### src/rtl/stopwatch_pkg.sv
// Shared types and helpers for the stopwatch sequencing controller.
package stopwatch_pkg;

   typedef enum logic [1:0] {
      StIdle  = 2'd0,
      StRun   = 2'd1,
      StPause = 2'd2
   } sw_state_e;

   // Smallest width able to hold 0..value-1.
   function automatic int unsigned clog2(input int unsigned value);
      int unsigned width;
      width = 0;
      for (int unsigned i = 0; i < 32; i++) begin
         if ((64'd1 << i) < 64'(value)) width = i + 1;
      end
      return width;
   endfunction

endpackage

### src/rtl/button_debounce.sv
// Button front end: 2-flop synchronizer, stable-sample debouncer and press-edge pulse.
module button_debounce #(
   parameter int unsigned DB_CYCLES = 16
) (
   input  logic clk,
   input  logic reset,
   input  logic btn,
   output logic press
);

   localparam int unsigned CW = $clog2(DB_CYCLES + 1);

   logic          sync1_q, sync2_q;
   logic          level_q, level_d;
   logic          prev_q;
   logic          armed_q, armed_d;
   logic          press_q;
   logic [CW-1:0] cnt_q, cnt_d;

   // Synchronizer keeps sampling through reset so the true level is known at release.
   always_ff @(posedge clk) begin
      sync1_q <= btn;
      sync2_q <= sync1_q;
   end

   always_comb begin
      level_d = level_q;
      cnt_d   = '0;
      // A press only counts once the button has been seen released after reset.
      armed_d = armed_q | ~sync2_q;
      if (sync2_q != level_q) begin
         if (cnt_q == CW'(DB_CYCLES - 1)) begin
            level_d = sync2_q;
         end else begin
            cnt_d = cnt_q + 1'b1;
         end
      end
   end

   always_ff @(posedge clk) begin
      if (reset) begin
         level_q <= 1'b0;
         prev_q  <= 1'b0;
         armed_q <= 1'b0;
         press_q <= 1'b0;
         cnt_q   <= '0;
      end else begin
         level_q <= level_d;
         prev_q  <= level_q;
         armed_q <= armed_d;
         press_q <= level_q & ~prev_q & armed_q;
         cnt_q   <= cnt_d;
      end
   end

   assign press = press_q;

endmodule

### src/rtl/stopwatch_ctrl.sv
// Stopwatch sequencer: IDLE/RUN/PAUSE FSM, prescaler, digit carry chain and status flags.
// Define STOPWATCH_LAP_EN to build the lap button and the frozen/capture display path.
module stopwatch_ctrl
   import stopwatch_pkg::*;
#(
   parameter int unsigned CLK_DIV   = 100000,
   parameter int unsigned NDIG      = 4,
   parameter int unsigned DB_CYCLES = 16
) (
   input  logic            clk,
   input  logic            reset,
   input  logic            btn_start,
   input  logic            btn_stop,
   input  logic            btn_lap,
   input  logic [NDIG-1:0] digit_max,
   output logic [NDIG-1:0] digit_inc,
   output logic            digit_clr,
   output logic            running,
   output logic            paused,
   output logic            frozen,
   output logic            capture,
   output logic            overflow
);

   localparam int unsigned    PW        = clog2(CLK_DIV);
   localparam logic [PW-1:0]  PRESC_MAX = PW'(CLK_DIV - 1);

   sw_state_e       state_q, state_d;
   logic [PW-1:0]   presc_q, presc_d;
   logic [NDIG-1:0] inc_q, inc_d;
   logic            clr_q, ovf_q, ovf_d, run_q, pause_q;
   logic            start_p, stop_p;
   logic            tick, clear, carry;

   button_debounce #(.DB_CYCLES(DB_CYCLES)) u_db_start (
      .clk   (clk),
      .reset (reset),
      .btn   (btn_start),
      .press (start_p)
   );

   button_debounce #(.DB_CYCLES(DB_CYCLES)) u_db_stop (
      .clk   (clk),
      .reset (reset),
      .btn   (btn_stop),
      .press (stop_p)
   );

   assign tick = (state_q == StRun) && (presc_q == PRESC_MAX);

   always_comb begin
      inc_d = '0;
      carry = tick;
      for (int unsigned i = 0; i < NDIG; i++) begin
         inc_d[i] = carry;
         carry    = carry & digit_max[i];
      end
   end

   // Stop outranks start whenever both arrive together.
   always_comb begin
      state_d = state_q;
      presc_d = presc_q;
      clear   = 1'b0;
      ovf_d   = ovf_q | (tick & (&digit_max));
      case (state_q)
         StIdle: begin
            presc_d = '0;
            if (start_p && !stop_p) state_d = StRun;
         end
         StRun: begin
            presc_d = tick ? '0 : presc_q + 1'b1;
            if (stop_p) state_d = StPause;
         end
         StPause: begin
            if (stop_p) begin
               state_d = StIdle;
               presc_d = '0;
               clear   = 1'b1;
            end else if (start_p) begin
               state_d = StRun;
            end
         end
         default: begin
            state_d = StIdle;
            presc_d = '0;
         end
      endcase
      if (clear) ovf_d = 1'b0;
   end

   always_ff @(posedge clk) begin
      if (reset) begin
         state_q <= StIdle;
         presc_q <= '0;
         inc_q   <= '0;
         clr_q   <= 1'b1;
         ovf_q   <= 1'b0;
         run_q   <= 1'b0;
         pause_q <= 1'b0;
      end else begin
         state_q <= state_d;
         presc_q <= presc_d;
         inc_q   <= inc_d;
         clr_q   <= clear;
         ovf_q   <= ovf_d;
         run_q   <= (state_d == StRun);
         pause_q <= (state_d == StPause);
      end
   end

   assign digit_inc = inc_q;
   assign digit_clr = clr_q;
   assign overflow  = ovf_q;
   assign running   = run_q;
   assign paused    = pause_q;

`ifdef STOPWATCH_LAP_EN
   logic lap_p, frz_q, frz_d, cap_q, cap_d;

   button_debounce #(.DB_CYCLES(DB_CYCLES)) u_db_lap (
      .clk   (clk),
      .reset (reset),
      .btn   (btn_lap),
      .press (lap_p)
   );

   always_comb begin
      frz_d = frz_q;
      cap_d = 1'b0;
      if (clear) begin
         frz_d = 1'b0;
      end else if (lap_p) begin
         if (state_q == StRun) begin
            frz_d = ~frz_q;
            cap_d = ~frz_q;
         end else if (state_q == StPause) begin
            frz_d = 1'b0;
         end
      end
   end

   always_ff @(posedge clk) begin
      if (reset) begin
         frz_q <= 1'b0;
         cap_q <= 1'b0;
      end else begin
         frz_q <= frz_d;
         cap_q <= cap_d;
      end
   end

   assign frozen  = frz_q;
   assign capture = cap_q;
`else
   logic unused_lap;
   assign unused_lap = btn_lap;
   assign frozen     = 1'b0;
   assign capture    = 1'b0;
`endif

endmodule

### config.mk
export PLATFORM = ihp-sg13g2
export DESIGN_NAME = stopwatch_ctrl
export DESIGN_NICKNAME = d
export VERILOG_FILES = /design/src/rtl/stopwatch_pkg.sv /design/src/rtl/button_debounce.sv /design/src/rtl/stopwatch_ctrl.sv
export SDC_FILE = /design/constraint.sdc
export NUM_CORES = 1
export LEC_CHECK = 0
export ABC_AREA = 1
export BUFFER_PORTS_ARGS = -buffer_cell sg13g2_buf_2
export CAP_MARGIN = 20
export CORE_MARGIN = 20
export CORE_UTILIZATION = 35
export DETAILED_ROUTE_END_ITERATION = 16
export HOLD_SLACK_MARGIN = 0.02
export PLACE_DENSITY = 0.56
export SETUP_SLACK_MARGIN = 0.15
export SYNTH_ARGS = -nofsm -noshare
export SYNTH_HDL_FRONTEND = slang
export SYNTH_HIERARCHICAL = 1
export SYNTH_SLANG_ARGS = --single-unit
export TNS_END_PERCENT = 50
### constraint.sdc
create_clock -name clk -period 1.6 [get_ports clk]
set_input_delay 0.24 -clock clk [delete_from_list [all_inputs] [get_ports clk]]
set_output_delay 0.24 -clock clk [all_outputs]
set_load 0.1 [all_outputs]
Word-level counts from Yosys, hierarchy flattened
Index checks and enable logic that the tools add are counted.
{"block": "classes", "reduce_logical": 10, "muxes": 10, "n_bitwise": 17, "add_sub_neg": 3, "eq_ne": 10}
{"op": "$mux 17", "n": 2}
{"op": "$pmux 17 s2", "n": 1}
{"op": "$add 17x1->17 const B", "n": 1}
{"op": "$eq 17x17->1 const B", "n": 1}
{"op": "$add 5x1->5 const B", "n": 2}
{"op": "$eq 5x4->1 const B", "n": 2}
{"op": "$and 1x1->1", "n": 8}
{"op": "$mux 2", "n": 4}
{"op": "$not 1->1", "n": 6}
{"op": "$pmux 2 s3", "n": 1}
{"op": "$reduce_or 3->1", "n": 2}
{"op": "$eq 2x1->1 const B", "n": 2}
{"op": "$eq 2x2->1 const B", "n": 2}
{"op": "$reduce_and 2->1", "n": 2}
{"op": "$reduce_and 4->1", "n": 1}
{"op": "$or 1x1->1", "n": 3}
{"op": "$logic_and 1x1->1", "n": 2}
{"op": "$logic_not 2->1", "n": 1}
{"op": "$mux 1", "n": 2}
{"op": "$ne 1x1->1", "n": 2}
{"op": "$ne 2x1->1 const B", "n": 1}
{"op": "$reduce_or 2->1", "n": 1}
{"op": "$logic_not 1->1", "n": 1}
{"block": "totals", "input_bits": 9, "elab_cells": 71, "register_bits": 49, "out_inout_bits": 10}

Longest topological paths before layout
Gate-level depths: netlist of run 1.
{"block": "logic_depth", "word_depth": 5, "depth_mapped": 9, "depth_no_buf": 9}

Hierarchy
The synthesis of run 1 kept the hierarchy.
{"module": "stopwatch_ctrl", "cells_each": 146, "seq_area_each_um2": 1224.7, "n_inst": 1, "area_each_um2": 2257.1}
{"module": "button_debounce", "cells_each": 42, "seq_area_each_um2": 538.9, "n_inst": 2, "area_each_um2": 816.5}

Worst setup path before layout of run 1
No wires, ideal clock.
{"block": "synth_timing", "kind": "register to register", "startpoint": "reg state_q[0]", "endpoint": "reg inc_q[3] (netlist: digit_inc[3])", "path_buffers": 0, "t_arrival_ns": 1.216, "stages_incl_launch_ff": 9, "setup_slack_ns": 0.268, "setup_time_ns": 0.116, "t_required_ns": 1.484, "period_less_slack_ns": 1.332, "cell_sequence": "dfrbpq_1 -> nand2_1 -> nor4_1 -> nand4_1 -> nor2b_1 -> inv_1 -> nor2_2 -> and2_1 -> and2_1"}
{"block": "synth_via", "elab_chain_cells": 5}
{"element": "start: declaration", "line": "stopwatch_ctrl.sv:28", "text": "sw_state_e state_q, state_d;"}
{"element": "start signal: assignment", "line": "stopwatch_ctrl.sv:94", "text": "state_q <= StIdle;"}
{"element": "start signal: assignment", "line": "stopwatch_ctrl.sv:102", "text": "state_q <= state_d;"}
{"element": "$eq 2x1->1", "line": "stopwatch_ctrl.sv:49", "text": "assign tick = (state_q == StRun) && (presc_q == PRESC_MAX);"}
{"element": "$logic_and 1x1->1", "line": "stopwatch_ctrl.sv:49"}
{"element": "$and 1x1->1 (3 in series)", "line": "stopwatch_ctrl.sv:56", "text": "carry = carry & digit_max[i];"}
{"element": "end signal: assignment", "line": "stopwatch_ctrl.sv:104", "text": "inc_q <= inc_d;"}
{"element": "end: declaration", "line": "stopwatch_ctrl.sv:30", "text": "logic [NDIG-1:0] inc_q, inc_d;"}
Every way passes these cells.
A chain may end at the register's enable or synchronous reset.

Final worst setup path of run 1
{"block": "layout_timing", "startpoint": "reg presc_q[1]", "endpoint": "reg presc_q[16]"}
{"block": "layout_via", "elab_chain_cells": 4, "word_cells_on_any_way": 5, "classes_between": "1 x add/sub; 1 x eq/ne; 2 x mux; 1 x reduce/logical"}
{"element": "start: declaration", "line": "stopwatch_ctrl.sv:29", "text": "logic [PW-1:0] presc_q, presc_d;"}
{"element": "start signal: assignment", "line": "stopwatch_ctrl.sv:103", "text": "presc_q <= presc_d;"}
{"element": "parallel branches: the longest is 2 deep, another holds $add 17x1->17"}
{"element": "$mux 17 (*)", "line": "stopwatch_ctrl.sv:72", "text": "presc_d = tick ? '0 : presc_q + 1'b1;"}
{"element": "$pmux 17 s2 (*)", "line": "stopwatch_ctrl.sv:66", "text": "case (state_q)"}
Every way passes the cells marked *.

==> out/qor.yml, run 1 <==
status:
  status: "complete, no violations"
final_layout:
  final_nets: 312
  num_antenna_cells: 0
  drive_gt1_frac: 0.1623
  fillCellCount: 666
  mostFrequentLayoutCells: "dfrbpq_1, tiehi, inv_1"
  syn2layout_area_growth_pct: 15.81
  fin_area_mm2: 0.004505
clock_tree:
  clockRootBuffer: "buf_4"
  cts-htree-levels: 3
  path_clk_slew_ns: 0.05
  insertion_delay_ns: 0.22
  hold_buffers: 0
  ctsResizeCount: 0
  cts_tree: "done"
  cts.sinks: 47
  cts_buffer_depth: 2
  cts_buffers: 9
sta:
  fin_tns_setup_ns: 0
  clock_skew_ns: 0.004889
  drv_fanout: 0
  fin_crit_sh: 0.8210
  finalSetupViolCount: 0
  fmax_ghz: 0.7612
  slew_violations: 0
  fin_crit_ns: 1.314
  hold_violations: 0
  worst_pin_slew_ns: 0.2281
  grt_setup_unrepaired: "yes"
  relSlewSlack: 0.9090
min_path:
  hold_path.class: "in2reg"
routing:
  wire_per_inst_um: 16.65
  routed_wirelength_um: 5029
  antenna_left: 0
  route.detailed.drc: 0
  top_layer: "Metal5"
  wl_metal3_um: 2145
  viasPerCell: 5.093
  drt_iter0_markers: 48
  dr.pass1.iters: 4
  wirelength_metal2_um: 2718
  vias: 1538
  wl_metal4_um: 137
floorplan:
  taps: 0
  rows: 27
  core_mm2: 0.01073
  ios: 19
  die_x_um: 145.4
  initial_core_util: 0.3626
  dieHeight_um: 145.4
  die_area_mm2: 0.02115
critical_path:
  reg2reg_from: "presc_q[1]"
  timing.rr.end: "presc_q[16]"
  reg2reg_slack_ns: 0.29
  r2r_cells: 9
  crit_arrival_ns: 1.42
  critPathCapture: "presc_q[16]"
  required_ns: 1.71
  criticalPathCategory: "reg2reg"
  endpoint_kind: "flip-flop"
  path_max_fanout: 5
  crit_path_start: "presc_q[1]"
  crit_path_start_kind: "flip-flop"
job:
  maxCapViolations: 0
power:
  peakVddDrop_uv: 3629
  cellPowerDensity_mw_per_mm2: 465.7
  p_leak_uw: 0.4016
placement:
  portBuffers: 15
  placed_area_mm2: 0.004360
  gp_congestion: 0.4635
  dp_hpwl_um: 3935
synthesis:
  syn_inst: 230
  ys_seq_area_frac: 0.5919
  netlist_area_mm2: 0.003890
  synth_top_flop_cell: "dfrbpq_1"
  synth-seq-cells: 47
  avgSynthCellArea_um2: 16.91
  yosys_warnings: 5
  synth_cell_types: 28
global_routing:
  grt_pass1_vias: 1585
  antenna_found_initial: 0
  grt_max_degree: 9
  gr-usage-all-layers: 0.03573
  gr-total-overflow: 0
  grt_pass1_wl_um: 8575
stage by stage:
stage | setup slack, ns | instances | total power (uW) | hold slack, ns | util
CTS | 0.2541 | 301 | 2127 | 0.08174 | 0.4191
floorplan | 0.2680 | 275 | 1659 | 0.1836 | -
detailed placement | 0.2642 | 291 | 1675 | 0.1869 | 0.4064
global placement | 0.3001 | 291 | 1674 | 0.1859 | 0.4064
global route | 0.1308 | 302 | 2176 | 0.06396 | 0.4199
finish | 0.2863 | 302 | 2098 | 0.1004 | 0.4199
sequential cells by signal (all words and copies together), names as in the netlist:
| register | flops |
|---|---|
| u_db_start/prev_q | 1 |
| u_db_stop/level_q | 1 |
| u_db_start/level_q | 1 |
| u_db_stop/sync2_q | 1 |
| u_db_start/sync2_q | 1 |
| u_db_start/cnt_q | 5 |
| state_q | 2 |
| presc_q | 17 |
| u_db_stop/prev_q | 1 |
| u_db_stop/armed_q | 1 |
| u_db_start/sync1_q | 1 |
| overflow | 1 |
| digit_inc | 4 |
| u_db_start/press | 1 |
| u_db_stop/sync1_q | 1 |
| digit_clr | 1 |
| u_db_start/armed_q | 1 |
| u_db_stop/cnt_q | 5 |
| u_db_stop/press | 1 |
cell families (layout without fill, tap and decap cells):
| logic type | after synthesis | after routing | share of synthesized area |
|---|---|---|---|
| simple gates | 106 | 106 | 0.2519 |
| flops | 47 | 47 | 0.5919 |
| xor+xnor | 4 | 4 | 0.01493 |
| compound gates | 27 | 27 | 0.07182 |
| buf+inv | 42 | 69 | 0.06203 |
| other cells | 4 | 49 | 0.007463 |
routing by layer:
layer   up-vias  GRT usage
Metal1      874          -
Metal2      634    0.09170
Metal3       28    0.05566
Metal4        2          0
Metal5        -          0
what timing repair did:
item	CTS	global route
hold endpoints to repair	0	0
setup buffers	0	1
setup endpoints to repair	0	3
power breakdown:
part	internal (uW)	switching, uW
clock	208	234
combinational	12.7	42.4
sequential	1590	5.16
how the worst min path moves through the flow:
stage                       start            endpoint  slack, ns  cells past startpoint
6_report                btn_start  u_db_start/sync1_q       0.10                      1
5_1_grt                 btn_start  u_db_start/sync1_q       0.06                      1
4_1_cts                 btn_start  u_db_start/sync1_q       0.08                      1
3_5_place_dp    u_db_stop/sync1_q   u_db_stop/sync2_q       0.19                      0
3_3_place_gp   u_db_start/sync1_q  u_db_start/sync2_q       0.19                      0
2_1_floorplan  u_db_start/sync1_q  u_db_start/sync2_q       0.18                      0
critical path: stages (launching register included):
cell,delay [ns]
dfrbpq_1,0.20
nand3_1,0.17
nor2_2,0.14
nand4_1,0.15
buf_2,0.12
nor3_2,0.12
nand4_1,0.12
nand2_1,0.05
nand2_1,0.07
a21oi_2,0.06
final cells by class:
type | instances | area (um2) | share of cell area
Multi-Input combinational cell | 137 | 1317 | 0.2924
Tie cell | 49 | 355.6 | 0.07894
Sequential cell | 47 | 2302 | 0.5111
Clock inverter | 1 | 5.443 | 0.001208
Timing Repair Buffer | 22 | 188.7 | 0.04188
Clock buffer | 9 | 130.6 | 0.02900
Inverter | 37 | 205.0 | 0.04551
cell usage after synthesis (2+ instances only):
library cell,number,area [um2]
nor2_1,21,152.4
nand4_1,5,54.43
nor4_1,7,76.20
nand2b_2,2,29.03
nand2_2,6,65.32
and2_1,3,27.22
nor2b_2,2,25.40
a21oi_1,15,136.1
nor2b_1,2,18.14
nor2_2,4,43.55
a221oi_1,5,72.58
xnor2_1,4,58.06
nand2_1,28,203.2
nand3_1,7,63.50
nor3_1,9,81.65
inv_2,2,14.52
tiehi,3,21.77
inv_1,35,190.5
buf_1,5,36.29
nor3_2,6,97.98
nand2b_1,2,18.14
o21ai_1,5,45.36
dfrbpq_1,47,2302
Power figures use the tool's default switching activity.
==> inputs of run 2 (changes only) <==
PLACE_DENSITY = 0.58   (was 0.56)
clock period = 1.2 ns   (was 1.6 ns; I/O delays follow)
==> out/qor.yml, run 2 (synthesized netlist as in run 1, its figures left out) <==
sta:
  fin_crit_ns: 1.142
  drv_fanout: 0
  fin_crit_sh: 0.9517
  relSlewSlack: 0.9135
  slew_violations: 0
  fmax_ghz: 0.8757
  clock_skew_ns: 0.005099
  grt_setup_unrepaired: "yes"
  hold_violations: 0
  worst_pin_slew_ns: 0.2168
  finalSetupViolCount: 0
  setup_slack_ns: 0.05801
routing:
  vias: 1669
  drt_iter0_markers: 77
  wire_per_inst_um: 16.63
  dr.pass1.iters: 4
  route.detailed.drc: 0
  viasPerCell: 4.923
  routed_wirelength_um: 5639
  antenna_left: 0
critical_path:
  worst-path-buf-inv: 2
  crit_path_start: "presc_q[6]"
  criticalPathCategory: "reg2reg"
  reg2reg_slack_ns: 0.06
  critical-path-max-stage-delay_ns: 0.19
  path_max_fanout: 3
  crit_chain: "nand2_1, nor3_2, nand4_1, nor3_2, buf_1, buf_2, nand2b_1, a221oi_1"
  endpoint_kind: "flip-flop"
  cpMostUsedCell: "nor3_2"
  required_ns: 1.30
  r2r_cells: 8
  crit_path_start_kind: "flip-flop"
  reg2reg_from: "presc_q[6]"
  crit_arrival_ns: 1.25
  cp_slowest_cell: "dfrbpq_2"
  crit_family: "simple AND/OR/NAND/NOR gates"
  timing.rr.end: "presc_q[13]"
global_routing:
  antenna_found_initial: 0
  gr-total-overflow: 0
  gr-usage-all-layers: 0.03901
  grt_max_degree: 9
  grt_pass1_vias: 1666
  grt_pass1_wl_um: 9295
floorplan:
  ios: 19
  die_x_um: 145.4
  rows: 27
  die_area_mm2: 0.02115
  taps: 0
  dieHeight_um: 145.4
  core_mm2: 0.01073
  initial_core_util: 0.3626
final_layout:
  final_common_cell: "tiehi"
  drive_gt1_frac: 0.2330
  fillCellCount: 658
  final_nets: 343
  top_register: "presc_q"
  fin_area_mm2: 0.004890
  top_regs: "presc_q x17, u_db_start/cnt_q x5, u_db_stop/cnt_q x5"
  syn2layout_area_growth_pct: 25.70
  mostFrequentLayoutCells: "tiehi, dfrbpq_1, buf_1"
  largest_register_ffs: 17
  instances_no_fill: 339
  num_antenna_cells: 0
clock_tree:
  path_clk_slew_ns: 0.05
  insertion_delay_ns: 0.23
  cts.sinks: 47
  clockRootBuffer: "buf_4"
  cts_buffer_depth: 2
  cts_tree: "done"
  cts-htree-levels: 3
  cts_buffers: 9
placement:
  gp_congestion: 0.4639
  place_ws_ns: 0.02350
  dp_hpwl_um: 4057
  portBuffers: 15
  placed_area_mm2: 0.004500
  place_inst: 307
power:
  pwr-share-comb: 0.028
  p_seq_frac: 0.739
  p_sw_uw: 404.6
  p_leak_uw: 0.3810
  fin_total_pwr_uw: 2887
  clkPwrFrac: 0.233
  power.internal_uw: 2482
  cellPowerDensity_mw_per_mm2: 590.4
  swShare: 0.1402
  peakVddDrop_uv: 3800
min_path:
  hold_path.class: "in2reg"
  hold_depth: 2
  hold_start: "reset"
  whs_endpoint: "u_db_start/prev_q"
status:
  status: "complete, no violations"
job:
  maxCapViolations: 0
==> run 2: power by group through the flow <==
stage	logic (uW)	clock network, uW	registers [uW]
floorplan	48.0	0	2160
global placement	73.4	0	2160
detailed placement	73.8	0	2160
CTS	77.8	711	2130
global route	91.1	773	2130
finish	80.1	674	2130
==> run 2: how the worst max path moves through the flow <==
stage              endpoint  slack (ns)  cells after the start
6_report        presc_q[13]        0.06                      8
5_1_grt         presc_q[15]       -0.05                      8
4_1_cts         presc_q[16]        0.05                      9
3_5_place_dp    presc_q[16]        0.02                      9
3_3_place_gp   digit_inc[3]        0.05                      8
2_1_floorplan   presc_q[16]        0.08                      8
==> run 2: stage by stage <==
stage / hold slack (ns) / util / TNS (ns)
2_1_floorplan: 0.1836 / - / 0
3_3_place_gp: 0.1859 / 0.4194 / 0
3_5_place_dp: 0.1871 / 0.4194 / 0
4_1_cts: 0.07540 / 0.4472 / 0
5_1_grt: 0.06520 / 0.4558 / -0.1494
6_report: 0.08788 / 0.4558 / 0
==> run 2: cell type report <==
cell class	instances	area, um2	area share
tie	49	355.6	0.07273
timing repair buffer	53	442.7	0.09054
sequential	47	2315	0.4735
clock inverter	1	5.443	0.001113
clock buffer	15	174.2	0.03562
inverter	37	217.7	0.04453
multi-input combinational	137	1379	0.2820
==> run 2: timing repair <==
| item | CTS | global route |
|---|---|---|
| hold buffers | 2 | 0 |
| gates resized for setup | 7 | 17 |
| pin swaps | 2 | 9 |
| hold endpoints to repair | 2 | 0 |
| setup buffers | 8 | 6 |
| cloned | 0 | 0 |
| setup endpoints to repair | 10 | 16 |
==> run 2: metal layers <==
metal | up-vias | GRT usage | wire, um | part of all wire
Metal4 | 0 | 0 | 149 | 0.026
Metal1 | 945 | - | - | -
Metal2 | 699 | 0.09909 | 3253 | 0.58
Metal5 | - | 0 | 0 | 0
Metal3 | 25 | 0.06157 | 2237 | 0.40
==> inputs of run 3 (changes only) <==
SETUP_SLACK_MARGIN = not set   (was 0.15)
==> out/qor.yml, run 3 (synthesized netlist as in run 1, its figures left out) <==
job:
  maxCapViolations: 0
power:
  pwr-share-comb: 0.027
  p_seq_frac: 0.740
  peakVddDrop_uv: 4295
  swShare: 0.1392
  power.internal_uw: 2481
  cellPowerDensity_mw_per_mm2: 605.8
  clkPwrFrac: 0.233
  p_sw_uw: 401.2
  p_leak_uw: 0.3854
global_routing:
  grt_max_degree: 9
  grt_pass1_vias: 1634
  gr-total-overflow: 0
  antenna_found_initial: 0
  grt_pass1_wl_um: 8884
  gr-usage-all-layers: 0.03742
sta:
  hold_ws_ns: 0.1133
  grt_setup_unrepaired: "yes"
  slew_violations: 0
  clock_skew_ns: 0.003897
  fmax_ghz: 0.8633
  worst_pin_slew_ns: 0.3003
  finalSetupViolCount: 0
  fin_crit_sh: 0.9653
  drv_fanout: 0
  relSlewSlack: 0.8802
  fin_crit_ns: 1.158
  hold_violations: 0
critical_path:
  crit_arrival_ns: 1.27
  reg2reg_slack_ns: 0.04
  endpoint_kind: "flip-flop"
  crit_path_start_kind: "flip-flop"
  crit_family: "simple AND/OR/NAND/NOR gates"
  timing.rr.end: "digit_inc[3]"
  path_max_fanout: 3
  criticalPathCategory: "reg2reg"
  r2r_cells: 8
  crit_chain: "inv_1, nor4_1, nand4_1, nor2b_1, inv_1, nor2_2, and2_1, and2_1"
  worst-path-buf-inv: 2
  required_ns: 1.31
  critical-path-max-stage-delay_ns: 0.21
  cp_slowest_cell: "nor4_1"
  reg2reg_from: "presc_q[16]"
routing:
  vias: 1609
  routed_wirelength_um: 5415
  route.detailed.drc: 0
  antenna_left: 0
  wirelength_metal2_um: 3037
  wire_per_inst_um: 16.51
  wl_metal4_um: 99
  viasPerCell: 4.905
  wl_metal3_um: 2278
  drt_iter0_markers: 52
  dr.pass1.iters: 4
min_path:
  hold_path.class: "in2reg"
  whs_endpoint: "digit_inc[3]"
  hold_depth: 2
  hold_start: "digit_max[2]"
floorplan:
  taps: 0
  rows: 27
  die_area_mm2: 0.02115
  ios: 19
  dieHeight_um: 145.4
  die_x_um: 145.4
  core_mm2: 0.01073
  initial_core_util: 0.3626
final_layout:
  drive_gt1_frac: 0.1890
  final_common_cell: "tiehi"
  top_regs: "presc_q x17, u_db_start/cnt_q x5, u_db_stop/cnt_q x5"
  mostFrequentLayoutCells: "tiehi, dfrbpq_1, inv_1"
  final_nets: 332
  top_register: "presc_q"
  syn2layout_area_growth_pct: 22.29
  fillCellCount: 671
  fin_util: 0.4434
  largest_register_ffs: 17
  num_antenna_cells: 0
clock_tree:
  path_clk_slew_ns: 0.05
  clockRootBuffer: "buf_4"
  cts_buffer_depth: 2
  cts.sinks: 47
  cts_buffers: 9
  cts-htree-levels: 3
  insertion_delay_ns: 0.23
  cts_tree: "done"
placement:
  gp_congestion: 0.4696
  dp_hpwl_um: 4105
  portBuffers: 15
status:
  status: "complete, no violations"
run 3: changes by cell type in the layout (fill, tap and decap cells not counted), sizes merged:
cell | before | now
buf | 66 | 55
run 3: worst max path at each step:
stage                      startpoint           end  slack [ns]  depth (start not counted)
after global routing       state_q[1]  digit_inc[3]       -0.08                          9
after CTS                 presc_q[16]  digit_inc[3]       0.007                          8
after floorplan            state_q[1]  digit_inc[3]        0.03                          9
final                     presc_q[16]  digit_inc[3]        0.04                          8
after detailed placement  presc_q[16]  digit_inc[3]        0.02                          8
after global placement    presc_q[16]  digit_inc[3]        0.03                          8
run 3: power groups by stage:
stage          Clock [uW]  Sequential (uW)  Combinational, uW
5_1_grt               766             2130               88.2
4_1_cts               707             2130               75.2
3_5_place_dp            0             2160               73.2
3_3_place_gp            0             2160               72.3
2_1_floorplan           0             2160               48.0
6_report              671             2130               78.3
run 3: area by class of cell:
type	count	area [um2]	share of cell area
sequential	47	2313	0.4863
inverter	37	206.8	0.04348
multi-input combinational	137	1332	0.2799
clock buffer	15	174.2	0.03661
clock inverter	1	5.443	0.001144
timing repair buffer	42	370.1	0.07780
tie	49	355.6	0.07475
run 3: metrics by stage:
stage	instance area [um2]	total power [uW]	std cells	setup WS (ns)	setup TNS, ns
final	4757	2882	328	0.04165	0
after global routing	4757	2983	328	-0.08469	-0.3138
after CTS	4650	2913	318	0.007279	0
after detailed placement	4454	2234	301	0.02024	0
after global placement	4454	2233	301	0.03021	0
after floorplan	4220	2213	275	0.03401	0
run 3: worst register-to-register path, stage delays in order, from the launching register on:
cell	delay (ns)
dfrbpq_1	0.19
inv_1	0.04
nor4_1	0.21
nand4_1	0.21
nor2b_1	0.12
inv_1	0.06
nor2_2	0.05
and2_1	0.09
and2_1	0.08
run 3: routing by layer:
layer   share of wire  vias up  track usage
Metal4          0.018        0            0
Metal3           0.42       26      0.06272
Metal5              0        -            0
Metal1              -      930            -
Metal2           0.56      653      0.09018
run 3: repair_timing:
item | in CTS | in global routing
setup endpoints to repair | 1 | 9
resized for setup | 0 | 9
hold endpoints to repair | 1 | 1
hold buffers | 1 | 1
pin swaps | 1 | 3
setup buffers | 0 | 9
